`src/rtl/instr_fetch_pkg.sv`:
```
// Shared types and constants for the instruction fetch unit.
package instr_fetch_pkg;

    localparam int INSTR_WIDTH = 32;
    localparam int PC_WIDTH    = 32;

    // Canonical NOP (addi x0, x0, 0) carried by fault entries
    localparam logic [INSTR_WIDTH-1:0] NOP_INSTR = 32'h0000_0013;

    // Fault cause codes presented on if_fault_cause_o
    localparam logic FAULT_CAUSE_BUS_ERR  = 1'b0;
    localparam logic FAULT_CAUSE_MISALIGN = 1'b1;

    typedef enum logic {
        FETCH_ST_FETCH      = 1'b0,
        FETCH_ST_FAULT_WAIT = 1'b1
    } fetch_state_e;

    // One IF/ID queue entry
    typedef struct packed {
        logic                   fault;
        logic                   cause;
        logic [PC_WIDTH-1:0]    pc;
        logic [INSTR_WIDTH-1:0] instr;
    } fq_entry_t;

endpackage

```
`src/rtl/fetch_queue.sv`:
```
// fetch_queue: small synchronous FIFO with push/pop/flush and occupancy.
// A flush empties the queue but still accepts a same-cycle push, so the
// pushed word becomes the only entry after the edge.
module fetch_queue #(
    parameter int WIDTH = 32,
    parameter int DEPTH = 3
) (
    input  logic                       clk,
    input  logic                       rst_n,
    input  logic                       flush,
    input  logic                       push,
    input  logic [WIDTH-1:0]           push_data,
    input  logic                       pop,
    output logic [WIDTH-1:0]           head_data,
    output logic [$clog2(DEPTH+1)-1:0] occ
);

    localparam int PTR_W = $clog2(DEPTH);
    localparam int OCC_W = $clog2(DEPTH + 1);

    logic [WIDTH-1:0] mem [DEPTH];
    logic [PTR_W-1:0] rd_ptr;
    logic [PTR_W-1:0] wr_ptr;
    logic [OCC_W-1:0] count;
    logic             do_pop;

    function automatic logic [PTR_W-1:0] next_ptr(input logic [PTR_W-1:0] p);
        return (p == PTR_W'(DEPTH - 1)) ? '0 : p + PTR_W'(1);
    endfunction

    // Pops are ignored while flushing and when empty; the owner guarantees
    // a push never lands on a full queue unless a pop happens alongside it.
    assign do_pop    = pop && (count != '0) && !flush;
    assign head_data = mem[rd_ptr];
    assign occ       = count;

    // Pointer and occupancy control
    always_ff @(posedge clk) begin
        if (!rst_n) begin
            rd_ptr <= '0;
            wr_ptr <= '0;
            count  <= '0;
        end else if (flush) begin
            rd_ptr <= wr_ptr;
            wr_ptr <= push ? next_ptr(wr_ptr) : wr_ptr;
            count  <= OCC_W'(push);
        end else begin
            if (push)
                wr_ptr <= next_ptr(wr_ptr);
            if (do_pop)
                rd_ptr <= next_ptr(rd_ptr);
            count <= count + OCC_W'(push) - OCC_W'(do_pop);
        end
    end

    // Storage write; contents are qualified by occupancy so need no reset
    always_ff @(posedge clk) begin
        if (push)
            mem[wr_ptr] <= push_data;
    end

endmodule

```
`src/rtl/instr_fetch.sv`:
```
// instr_fetch: owns the PC, issues in-order word fetches to imem, buffers
// {pc, instr} pairs and hands them to decode; flushes on EX redirects.
// Optional: define FETCH_MISALIGN_CHECK_EN to turn a misaligned redirect
// target into a fault entry (cause 1) instead of silently aligning it.
module instr_fetch
    import instr_fetch_pkg::*;
#(
    parameter logic [PC_WIDTH-1:0] RESET_PC = 32'h0000_0000,
    parameter int                  FQ_DEPTH = 3
) (
    input  logic                   clk,
    input  logic                   rst_n,
    output logic                   imem_req_valid_o,
    input  logic                   imem_req_ready_i,
    output logic [PC_WIDTH-1:0]    imem_req_addr_o,
    input  logic                   imem_rsp_valid_i,
    input  logic [INSTR_WIDTH-1:0] imem_rsp_data_i,
    input  logic                   imem_rsp_err_i,
    input  logic                   redirect_i,
    input  logic [PC_WIDTH-1:0]    redirect_pc_i,
    output logic                   if_valid_o,
    input  logic                   if_ready_i,
    output logic [INSTR_WIDTH-1:0] if_instr_o,
    output logic [PC_WIDTH-1:0]    if_pc_o,
    output logic                   if_fault_o,
    output logic                   if_fault_cause_o
);

    localparam int CNT_W   = $clog2(FQ_DEPTH + 1);
    localparam int ENTRY_W = $bits(fq_entry_t);

    fetch_state_e        state_q, state_d;
    logic [PC_WIDTH-1:0] pc_q;
    logic [CNT_W-1:0]    out_q;
    logic [CNT_W-1:0]    drop_q;
    logic [CNT_W-1:0]    fq_occ;
    logic [CNT_W-1:0]    pc_fifo_occ_unused;

    logic                credit_ok;
    logic                req_valid;
    logic                req_fire;
    logic                rsp_accept;
    logic                redirect_misalign;
    logic [PC_WIDTH-1:0] redirect_pc_eff;
    logic [PC_WIDTH-1:0] rsp_pc;
    logic                fq_push;
    logic                fq_pop;
    fq_entry_t           fq_push_entry;
    fq_entry_t           fq_head;
    logic                unused_bits;

`ifdef FETCH_MISALIGN_CHECK_EN
    assign redirect_pc_eff   = redirect_pc_i;
    assign redirect_misalign = redirect_i && (redirect_pc_i[1:0] != 2'b00);
    assign if_fault_cause_o  = if_valid_o & fq_head.cause;
    assign unused_bits       = 1'b0;
`else
    assign redirect_pc_eff   = {redirect_pc_i[PC_WIDTH-1:2], 2'b00};
    assign redirect_misalign = 1'b0;
    assign if_fault_cause_o  = 1'b0;
    assign unused_bits       = ^{fq_head.cause, redirect_pc_i[1:0]};
`endif

    // Credit uses registered counts only: every in-flight request owns a slot
    assign credit_ok  = (int'(out_q) + int'(fq_occ)) < FQ_DEPTH;
    assign req_fire   = req_valid && imem_req_ready_i;
    assign rsp_accept = imem_rsp_valid_i && (drop_q == '0) && !redirect_i;
    assign fq_pop     = if_valid_o && if_ready_i;

    assign imem_req_valid_o = req_valid;
    assign imem_req_addr_o  = pc_q;

    // FSM next state and request valid
    always_comb begin
        state_d   = state_q;
        req_valid = 1'b0;
        case (state_q)
            FETCH_ST_FETCH:      req_valid = rst_n && !redirect_i && credit_ok;
            FETCH_ST_FAULT_WAIT: req_valid = 1'b0;
            default:             req_valid = 1'b0;
        endcase
        if (rsp_accept && imem_rsp_err_i)
            state_d = FETCH_ST_FAULT_WAIT;
        if (redirect_i)
            state_d = redirect_misalign ? FETCH_ST_FAULT_WAIT : FETCH_ST_FETCH;
    end

    // FSM state, PC and outstanding/drop counters
    always_ff @(posedge clk) begin
        if (!rst_n) begin
            state_q <= FETCH_ST_FETCH;
            pc_q    <= RESET_PC;
            out_q   <= '0;
            drop_q  <= '0;
        end else begin
            state_q <= state_d;
            if (redirect_i) begin
                // Everything still in flight is stale; no request fires here
                pc_q   <= redirect_pc_eff;
                out_q  <= out_q - CNT_W'(imem_rsp_valid_i);
                drop_q <= out_q - CNT_W'(imem_rsp_valid_i);
            end else begin
                if (req_fire)
                    pc_q <= pc_q + PC_WIDTH'(4);
                out_q <= out_q + CNT_W'(req_fire) - CNT_W'(imem_rsp_valid_i);
                if (imem_rsp_valid_i && (drop_q != '0))
                    drop_q <= drop_q - CNT_W'(1);
            end
        end
    end

    // Queue entry built from the response, or a misaligned-target fault
    always_comb begin
        fq_push             = rsp_accept;
        fq_push_entry.fault = 1'b0;
        fq_push_entry.cause = FAULT_CAUSE_BUS_ERR;
        fq_push_entry.pc    = rsp_pc;
        fq_push_entry.instr = imem_rsp_data_i;
        if (rsp_accept && imem_rsp_err_i) begin
            fq_push_entry.fault = 1'b1;
            fq_push_entry.instr = NOP_INSTR;
        end
`ifdef FETCH_MISALIGN_CHECK_EN
        if (redirect_misalign) begin
            fq_push             = 1'b1;
            fq_push_entry.fault = 1'b1;
            fq_push_entry.cause = FAULT_CAUSE_MISALIGN;
            fq_push_entry.pc    = redirect_pc_i;
            fq_push_entry.instr = NOP_INSTR;
        end
`endif
    end

    // PCs of requests whose responses are still owed, in issue order
    fetch_queue #(
        .WIDTH (PC_WIDTH),
        .DEPTH (FQ_DEPTH)
    ) u_pc_fifo (
        .clk       (clk),
        .rst_n     (rst_n),
        .flush     (redirect_i),
        .push      (req_fire),
        .push_data (pc_q),
        .pop       (rsp_accept),
        .head_data (rsp_pc),
        .occ       (pc_fifo_occ_unused)
    );

    // Returned entries waiting for decode
    fetch_queue #(
        .WIDTH (ENTRY_W),
        .DEPTH (FQ_DEPTH)
    ) u_entry_fifo (
        .clk       (clk),
        .rst_n     (rst_n),
        .flush     (redirect_i),
        .push      (fq_push),
        .push_data (fq_push_entry),
        .pop       (fq_pop),
        .head_data (fq_head),
        .occ       (fq_occ)
    );

    // Payload is masked while empty so decode sees zeros, not stale storage
    assign if_valid_o = (fq_occ != '0);
    assign if_instr_o = if_valid_o ? fq_head.instr : '0;
    assign if_pc_o    = if_valid_o ? fq_head.pc : '0;
    assign if_fault_o = if_valid_o & fq_head.fault;

endmodule

```
`config.mk`:
```
export PLATFORM = asap7
export DESIGN_NAME = instr_fetch
export DESIGN_NICKNAME = d
export VERILOG_FILES = /design/src/rtl/instr_fetch_pkg.sv /design/src/rtl/fetch_queue.sv /design/src/rtl/instr_fetch.sv
export SDC_FILE = /design/constraint.sdc
export NUM_CORES = 1
export LEC_CHECK = 0
export BUFFER_PORTS_ARGS = -buffer_cell BUFx2_ASAP7_75t_R
export CAP_MARGIN = 40
export CORE_MARGIN = 1
export CORE_UTILIZATION = 45
export CORNER = BC
export DETAILED_ROUTE_END_ITERATION = 6
export PLACE_DENSITY = 0.65
export SLEW_MARGIN = 30
export SYNTH_ARGS = -nofsm -noshare
export SYNTH_HDL_FRONTEND = slang
export SYNTH_SLANG_ARGS = --single-unit
export TNS_END_PERCENT = 50
```
`constraint.sdc`:
```
# times in ps, capacitances in fF
create_clock -name clk -period 630 [get_ports clk]
set_clock_uncertainty 10 [all_clocks]
set_input_delay 126 -clock clk [delete_from_list [all_inputs] [get_ports clk]]
set_output_delay 126 -clock clk [all_outputs]
set_load 1 [all_outputs]
```
==> key figures, run 1 <==
Final layout
  – Biggest register: u_entry_fifo.mem
  – Filler cell count: 2605
  – Final #Nets: 1981
  – Max FFs per register: 189
  – Non-Filler Instances: 2087
  – N_diodes: 0
  – Synthesis-to-layout area growth: 8.516%
  – Share of layout cells above drive strength 1: 0.3680

STA
  – Hold Fails Final Rpt: 0
  – Fin. max-slew vios: 0
  – RSZ-0062 raised after global routing: false
  – Post-layout worst setup margin: 149.8 ps
  – Post-route clock period utilization: 0.7623
  – Setup Viol. Count Final: 0
  – Post-Route Setup TNS: 0 ps
  – Fmax achieved: 2082 MHz
  – Worst relative slew slack: 0.4962
  – Minimum clock period after layout: 480.2 ps
  – Hold slack: 27.56 ps
  – Worst Max-Slew Pin Slew: 161.2 ps

Drt
  – Post-DRT Antenna Nets: 0
  – Vias: 15.32k
  – WL final: 4708 um
  – DR WL/cell: 2.256 um
  – DRC Markers: 0
  – Vias per cell: 7.340
  – Drt first pass iters: 4
  – Number of DRC markers in iteration 0: 289

Clock network
  – CTS sink count: 330
  – CTS Buffer Depth: 3
  – Post-CTS setup buffer count: 0
  – H-tree depth: 1
  – Reg clk slew, reported paths: 14 ps
  – Hold buffer count at cts: 0
  – CTS Root Cell: BUFx8
  – CTS tree: done
  – Post-cts sizing count: 0
  – Inserted Clock Buffers: 19
  – Clk Latency, worst-skew pair: 70 ps

Floorplanning
  – Chip Width: 24.63 um
  – FP Rows: 83
  – Die Height: 24.63 um
  – Starting density of the core: 0.4556
  – Ports: 171
  – Die area: 606.6 sq um
  – Core area: 505.8 sq um

Synthesis
  – Most common cell in the netlist: DFFHQNx1
  – Area fraction of the dominant cell type after synthesis: 0.4176
  – Ys Warns: 1
  – Post-synth cell types: 31
  – Top cells by area, synth: DFFHQNx1 42%, OA21x2 12%, NAND2x1 8.7%
  – Syn avg cell area: 0.1248 sq um
  – Commonest cells post-synth: 330 x DFFHQNx1, 273 x OA21x2, 230 x NAND2x1
  – Post-synth top flop: DFFHQNx1
  – Post-synthesis cell count: 1846
  – FFs w/ async S/R, synth: 0
  – Post-synthesis sequential area ratio: 0.4176
  – Post-synth top area cell: DFFHQNx1
  – Seq cells post-synth: 330
  – Cell Area, Synth: 230.5 sq um

Placement
  – Post-DP HPWL: 3201 um
  – Pre-CTS setup slack: 158.1 ps
  – Placed cells: 2055
  – Final Wtd Congestion: 0.5402
  – Port buffer count: 163

GRT
  – Vias in the first global route: 14.08k
  – Largest net degree at the start of global routing: 47
  – Total GRT Usage: 0.09182
  – GRT overflow: 0
  – First-pass GRT wire length: 7366 um

Setup path
  – Worst path top cell family by delay: buffers and inverters
  – Type of origin of the critical path: primary input
  – WP buf/inv: 3
  – Crit path max fanout: 43
  – Critical path capture point type: output pin
  – Critical path arrival: 344 ps
  – Critical Path Most Common Cell: BUFx2
  – Required time of the critical path: 494 ps
  – Critical Path Max Stage Delay: 70 ps
  – Slowest CP cell: OR5x1
  – Crit-path cells: BUFx2, OR5x1, INVx1, BUFx2
  – Critical path class: in -> out

Run status
  – Status: completed

Power and ir drop
  – Leak: 163.2 nW
  – Power per cell area: 10040 nW/um^2
  – Max IR drop VDD: 3.433 mV

Flow run
  – Max_cap viols: 0

Hold path
  – Hold crit path type: reg -> reg
kinds of logic after synthesis:
| kind of cell | count (synthesis) | synth area share |
|---|---|---|
| and+or+nand+nor | 647 | 0.2495 |
| AOI/OAI and AO/OA | 556 | 0.2497 |
| DFF | 330 | 0.4176 |
| buffers and inverters | 305 | 0.07826 |
| xor gates and xnor gates | 7 | 0.004872 |
| other | 1 | 0.0001898 |
cell usage in the layout (no fill, tap or decap), types with 4 or more instances in the layout:
master      n
DFFHQNx1  326
AO221x1     4
AO32x1     18
AOI21x1    33
AND3x1     46
BUFx16f    30
OR3x1      32
NOR2x1    179
INVx1     149
XNOR2x2     6
AND2x2     76
BUFx2     167
TIELOx1     5
OR2x2      38
AND5x1      5
AO22x1     12
BUFx4f      4
OR5x1       7
AO21x1    134
NAND2x1   229
BUFx3      13
OA21x2    273
OA211x2    73
OR4x1      17
AND4x1      8
layer usage:
metal | up-vias | share of wire | global-route usage | wire length [um]
M2 | 8316 | 0.43 | 0.2259 | 2029
M1 | 6230 | - | - | -
M4 | 114 | 0.075 | 0.02156 | 355
M7 | - | 0 | 0 | 0
M3 | 658 | 0.47 | 0.1825 | 2206
M5 | 0 | 0.025 | 0.01726 | 117
M6 | 0 | 0 | 0 | 0
final cells by class:
| cell class | instances | area [sq um] | area share |
|---|---|---|---|
| clock buffers | 28 | 6.853 | 0.02740 |
| inverters | 150 | 6.576 | 0.02629 |
| multi-input cells | 1210 | 116.3 | 0.4651 |
| clock inverters | 4 | 0.6415 | 0.002565 |
| flip-flops and latches | 330 | 96.32 | 0.3851 |
| well taps | 166 | 4.841 | 0.01936 |
| tie cells | 5 | 0.2187 | 0.0008745 |
| repair buffers | 194 | 18.33 | 0.07329 |
power by group:
group	switching, W	total (W)	internal [W]
logic	0.000255	0.000635	0.000380
clock network	0.000286	0.000591	0.000304
registers	0.000141	0.00129	0.00115
total	0.000682	0.00251	0.00183
worst paths after layout:
kind	cells past startpoint	slack [ps]	start	endpoint
setup / recovery	4	150	redirect_i	imem_req_valid_o
hold / removal	1	28	u_pc_fifo.mem[0][11]	u_pc_fifo.mem[0][11]
setup reg to reg	6	286	u_entry_fifo.occ[1]	u_pc_fifo.mem[0][27]
hold reg to reg	1	28	u_pc_fifo.mem[0][11]	u_pc_fifo.mem[0][11]
metrics by stage:
stage / area (sq um) / power [W] / utilization
floorplan: 230.6 / 0.001872 / -
global placement: 237.6 / 0.001938 / 0.4696
detailed placement: 242.6 / 0.001948 / 0.4796
CTS: 250.1 / 0.002525 / 0.4944
global route: 250.1 / 0.002584 / 0.4944
finish: 250.1 / 0.002512 / 0.4944
Note: power is estimated with default switching activity, not from simulation.
==> run 2: changes to the inputs <==
==> constraint.sdc (replaced) <==
# times in ps, capacitances in fF
create_clock -name clk -period 462 [get_ports clk]
set_clock_uncertainty 10 [all_clocks]
set_input_delay 92.4 -clock clk [delete_from_list [all_inputs] [get_ports clk]]
set_output_delay 92.4 -clock clk [all_outputs]
set_load 1 [all_outputs]
==> run 2 against run 1 <==
Sequential power rose by 36%; register-to-register slack got worse by 180 ps; worst hold slack got worse by 0.081 ps; largest cell class unchanged; power rose by 34%; design area fell by 1.4%; sequential share of layout area rose by 0.53 points; clock-buffer cell count fell by 2; critical path depth rose by 1; via count rose by 0.12%; setup slack got worse by 100 ps; non-clock buffer count fell by 4.
==> key figures, run 2 (synthesis gave the netlist of run 1 again) <==
Clock network
  – CTS tree: done
  – Hold buffer count at cts: 0
  – CTS Buffer Depth: 3
  – Post-cts sizing count: 0
  – H-tree depth: 1
  – Reg clk slew, reported paths: 15 ps
  – CTS sink count: 330
  – Inserted Clock Buffers: 18
  – Post-CTS setup buffer count: 0
  – CTS Root Cell: BUFx8
  – Clk Latency, worst-skew pair: 67 ps

GRT
  – Vias in the first global route: 13.80k
  – Largest net degree at the start of global routing: 53
  – GRT overflow: 0
  – Total GRT Usage: 0.09103
  – First-pass GRT wire length: 7296 um

Final layout
  – Commonest cells after routing, fill and taps aside: 326 x DFFHQNx1, 273 x OA21x2, 229 x NAND2x1
  – Final core utilization: 0.4876
  – Max FFs per register: 189
  – Design Area, Final: 246.7 sq um
  – N_diodes: 0
  – Commonest non-fill, non-tap cell in the layout: DFFHQNx1
  – Biggest register: u_entry_fifo.mem
  – Share of layout cells above drive strength 1: 0.3657
  – Final #Nets: 1976
  – Synthesis-to-layout area growth: 7.029%

Drt
  – DR WL/cell: 2.254 um
  – Vias per cell: 7.373
  – Post-DRT Antenna Nets: 0
  – Vias: 15.34k
  – WL final: 4688 um
  – DRC Markers: 0
  – Number of DRC markers in iteration 0: 254
  – Drt first pass iters: 4

Setup path
  – Required time of the critical path: 360 ps
  – Type of origin of the critical path: flop
  – R2r worst-path depth: 7
  – Crit path max fanout: 43
  – Critical Path Max Stage Delay: 84 ps
  – WP buf/inv: 3
  – Crit-path cells: BUFx6f, BUFx3, OA211x2, OA21x2, BUFx2
  – Critical path capture point type: output pin
  – R2R setup slack: 106 ps
  – Slowest CP cell: DFFHQNx3
  – Critical path class: reg -> out
  – Reg2reg end: u_pc_fifo.mem[0][4]
  – Critical path arrival: 310 ps
  – R2r startpoint: u_entry_fifo.occ[1]
  – Worst path top cell family by delay: flip-flops

STA
  – RSZ-0062 raised after global routing: false
  – Fmax achieved: 2427 MHz
  – Fin. max-slew vios: 0
  – Setup Viol. Count Final: 0
  – Post-Route Setup TNS: 0 ps
  – Worst relative slew slack: 0.4982
  – Worst Max-Slew Pin Slew: 160.6 ps
  – Minimum clock period after layout: 412.0 ps
  – Post-route clock period utilization: 0.8919
  – Post-layout worst setup margin: 49.95 ps
  – Hold Fails Final Rpt: 0

Placement
  – Port buffer count: 163
  – Post-placement cell area: 240.1 sq um
  – Post-DP HPWL: 3156 um
  – Pre-CTS setup slack: 68.23 ps
  – Final Wtd Congestion: 0.5310

Power and ir drop
  – Power per cell area: 13630 nW/um^2
  – Leak: 157.9 nW
  – Max IR drop VDD: 5.201 mV

Floorplanning
  – Core area: 505.8 sq um
  – FP Rows: 83
  – Ports: 171
  – Die area: 606.6 sq um
  – Chip Width: 24.63 um
  – Starting density of the core: 0.4556
  – Die Height: 24.63 um

Run status
  – Status: completed

Hold path
  – Hold Crit Start: u_pc_fifo.mem[0][30]
  – Worst hold endpoint: u_pc_fifo.mem[0][30]
  – Hold Path Depth: 1
  – Hold crit path type: reg -> reg

Flow run
  – Max_cap viols: 0
-- run 2: cell count changes in the layout (fill, tap and decap cells not counted), moves of 2 or more --
| cell | before | now |
|---|---|---|
| BUFx3 | 13 | 10 |
| BUFx4f | 4 | 2 |
| BUFx16f | 30 | 19 |
| BUFx6f | 2 | 13 |
-- run 2: layout make-up --
| cell class | instances | area [sq um] |
|---|---|---|
| clock buffer | 26 | 6.255 |
| clock inverter | 3 | 0.2624 |
| fill | 2612 | 259.2 |
| inverter | 150 | 6.576 |
| multi-input combinational | 1210 | 116.3 |
| sequential | 330 | 96.32 |
| tap | 166 | 4.841 |
| tie | 5 | 0.2187 |
| timing repair buffer | 190 | 15.88 |
-- run 2: metrics by stage --
step / power [W] / hold slack [ps] / cells
after floorplan: 0.002553 / 26.53 / 1850
after global placement: 0.002640 / 27.51 / 2047
after detailed placement: 0.002651 / 27.58 / 2051
after CTS: 0.003379 / 24.39 / 2080
after global routing: 0.003462 / 23.97 / 2080
final: 0.003363 / 27.48 / 2080
-- run 2: worst max path at each step --
stage,startpoint,endpoint,slack [ps],depth (start not counted)
after detailed placement,redirect_i,u_pc_fifo.mem[0][8],68,7
final,flop,if_pc_o[6],50,5
after CTS,flop,if_pc_o[6],50,5
after floorplan,rst_n,imem_req_valid_o,165,5
after global placement,redirect_i,u_pc_fifo.mem[0][7],68,7
after global routing,flop,if_pc_o[2],40,5
-- run 2: per-layer routing --
layer,wire length [um],part of all wire,vias to the layer above,GRT usage
M1,-,-,6218,-
M2,2036,0.43,8363,0.2255
M3,2169,0.46,648,0.1791
M4,374,0.080,107,0.02302
M5,109,0.023,0,0.01607
M6,0,0,0,0
M7,0,0,-,0
-- run 2: power by group --
part	leakage (nW)	switching (W)	internal, W
logic	103	0.000347	0.000513
clock network	6.26	0.000374	0.000374
registers	48.6	0.000193	0.00156
total	158	0.000913	0.00245
==> run 3: changes to the inputs <==
--- a/config.mk
+++ b/config.mk
@@ -7,11 +7,13 @@
 export LEC_CHECK = 0
 export BUFFER_PORTS_ARGS = -buffer_cell BUFx2_ASAP7_75t_R
 export CAP_MARGIN = 40
+export CELL_PAD_IN_SITES_DETAIL_PLACEMENT = 0
+export CELL_PAD_IN_SITES_GLOBAL_PLACEMENT = 2
 export CORE_MARGIN = 1
-export CORE_UTILIZATION = 45
+export CORE_UTILIZATION = 39
 export CORNER = BC
 export DETAILED_ROUTE_END_ITERATION = 6
-export PLACE_DENSITY = 0.65
+export PLACE_DENSITY_LB_ADDON = 0.1
 export SLEW_MARGIN = 30
 export SYNTH_ARGS = -nofsm -noshare
 export SYNTH_HDL_FRONTEND = slang
==> run 3 against run 2 <==
Wire length rose by 8.0%; worst hold slack got worse by 2.7 ps; register-to-register slack improved by 36 ps; clock power rose by 12%; core utilization fell by 6.2 points; combinational power barely moved; sequential cell count did not move; largest cell class unchanged; largest power group unchanged.
==> key figures, run 3 (synthesis gave the netlist of run 1 again) <==
Run status
  – Status: completed

STA
  – Setup Viol. Count Final: 0
  – Worst Max-Slew Pin Slew: 171.4 ps
  – Fmax achieved: 2599 MHz
  – Post-Route Setup TNS: 0 ps
  – Worst relative slew slack: 0.4645
  – Fin. max-slew vios: 0
  – Post-route clock period utilization: 0.8327
  – Hold Fails Final Rpt: 0
  – Hold slack: 24.76 ps
  – Minimum clock period after layout: 384.7 ps
  – RSZ-0062 raised after global routing: false

Final layout
  – Multi-input logic area: 116.3 sq um
  – Synthesis-to-layout area growth: 7.655%
  – Commonest non-fill, non-tap cell in the layout: DFFHQNx1
  – Max FFs per register: 189
  – FF/Latch Area: 96.32 sq um
  – Biggest register: u_entry_fifo.mem
  – Commonest cells after routing, fill and taps aside: 326 x DFFHQNx1, 273 x OA21x2, 229 x NAND2x1
  – Non-Filler Instances: 2103
  – Final #Nets: 1984
  – Filler cell count: 2982
  – N_diodes: 0
  – Share of layout cells above drive strength 1: 0.3688

GRT
  – First-pass GRT wire length: 7692 um
  – GRT overflow: 0
  – Total GRT Usage: 0.08564
  – Largest net degree at the start of global routing: 64
  – Vias in the first global route: 13.70k

Power and ir drop
  – Leak: 158.2 nW
  – Power per cell area: 13930 nW/um^2
  – Max IR drop VDD: 4.330 mV

Drt
  – WL final: 5065 um
  – DR WL/cell: 2.408 um
  – Vias: 15.43k
  – Number of DRC markers in iteration 0: 253
  – Vias per cell: 7.337
  – Drt first pass iters: 4
  – Post-DRT Antenna Nets: 0
  – DRC Markers: 0

Floorplanning
  – Die Height: 26.31 um
  – Chip Width: 26.31 um
  – Die area: 692.1 sq um
  – Ports: 171
  – Core area: 582.6 sq um
  – Starting density of the core: 0.3955
  – FP Rows: 89

Hold path
  – Worst hold endpoint: imem_req_addr_o[9]
  – Hold crit path type: in -> reg
  – Hold Crit Start: redirect_pc_i[9]
  – Hold Path Depth: 2

Setup path
  – R2r worst-path depth: 8
  – Crit path max fanout: 33
  – R2r startpoint: u_entry_fifo.occ[1]
  – Critical path arrival: 282 ps
  – Type of origin of the critical path: flop
  – Critical path capture point type: output pin
  – Reg2reg end: u_pc_fifo.mem[0][19]
  – R2R setup slack: 142 ps
  – Critical path class: reg -> out
  – Required time of the critical path: 360 ps

Clock network
  – CTS tree: done
  – Clk Latency, worst-skew pair: 68 ps
  – CTS Buffer Depth: 3
  – Post-cts sizing count: 0
  – Inserted Clock Buffers: 19
  – CTS Root Cell: BUFx8
  – CTS sink count: 330
  – Reg clk slew, reported paths: 15 ps
  – H-tree depth: 1
  – Hold buffer count at cts: 0
  – Post-CTS setup buffer count: 0

Placement
  – Port buffer count: 163
  – Final Wtd Congestion: 0.5429
  – Post-DP HPWL: 3407 um
  – Placed cells: 2070

Flow run
  – Max_cap viols: 0
[run 3: final cells by class]
type	count	share of cell area
clock buffer	31	0.03044
clock inverter	2	0.001587
inverter	150	0.02650
multi-input combinational	1210	0.4687
sequential	330	0.3882
tap	178	0.02092
tie	5	0.0008815
timing repair buffer	197	0.06271
[run 3: power by group]
part | switching, W | internal (W)
Sequential | 0.000195 | 0.00156
Combinational | 0.000348 | 0.000511
Clock | 0.000387 | 0.000453
Total | 0.000930 | 0.00253
[run 3: worst max-delay path by stage]
| stage | startpoint | to | slack (ps) | cells after the start |
|---|---|---|---|---|
| after floorplan | rst_n | imem_req_valid_o | 165 | 5 |
| after global placement | redirect_i | u_entry_fifo.mem[1][42] | 102 | 7 |
| after detailed placement | rst_n | u_pc_fifo.mem[0][19] | 103 | 9 |
| after CTS | u_entry_fifo.occ[1] | if_pc_o[17] | 79 | 4 |
| after global routing | u_entry_fifo.occ[1] | if_pc_o[17] | 63 | 4 |
| final | flop | if_instr_o[9] | 77 | 4 |
[run 3: through the flow]
stage	instance area [sq um]	util	setup slack [ps]	total power, W
after floorplan	230.6	-	164.7	0.002553
after global placement	239.8	0.4116	102.2	0.002647
after detailed placement	240.1	0.4122	103.0	0.002651
after CTS	248.1	0.4258	78.52	0.003477
after global routing	248.1	0.4258	62.72	0.003563
final	248.1	0.4258	77.30	0.003456
[run 3: critical path, stage by stage, from the launching register on]
cell      delay, ps
DFFHQNx3         71
BUFx3            41
OA211x2          48
OA21x2           18
BUFx2            14
[run 3: routing by layer]
| layer | global-route usage | wire length, um | share of wire |
|---|---|---|---|
| M7 | 0 | 0 | 0 |
| M6 | 0 | 0 | 0 |
| M5 | 0.01422 | 106 | 0.021 |
| M4 | 0.01694 | 314 | 0.062 |
| M3 | 0.1564 | 2187 | 0.43 |
| M2 | 0.2313 | 2456 | 0.48 |
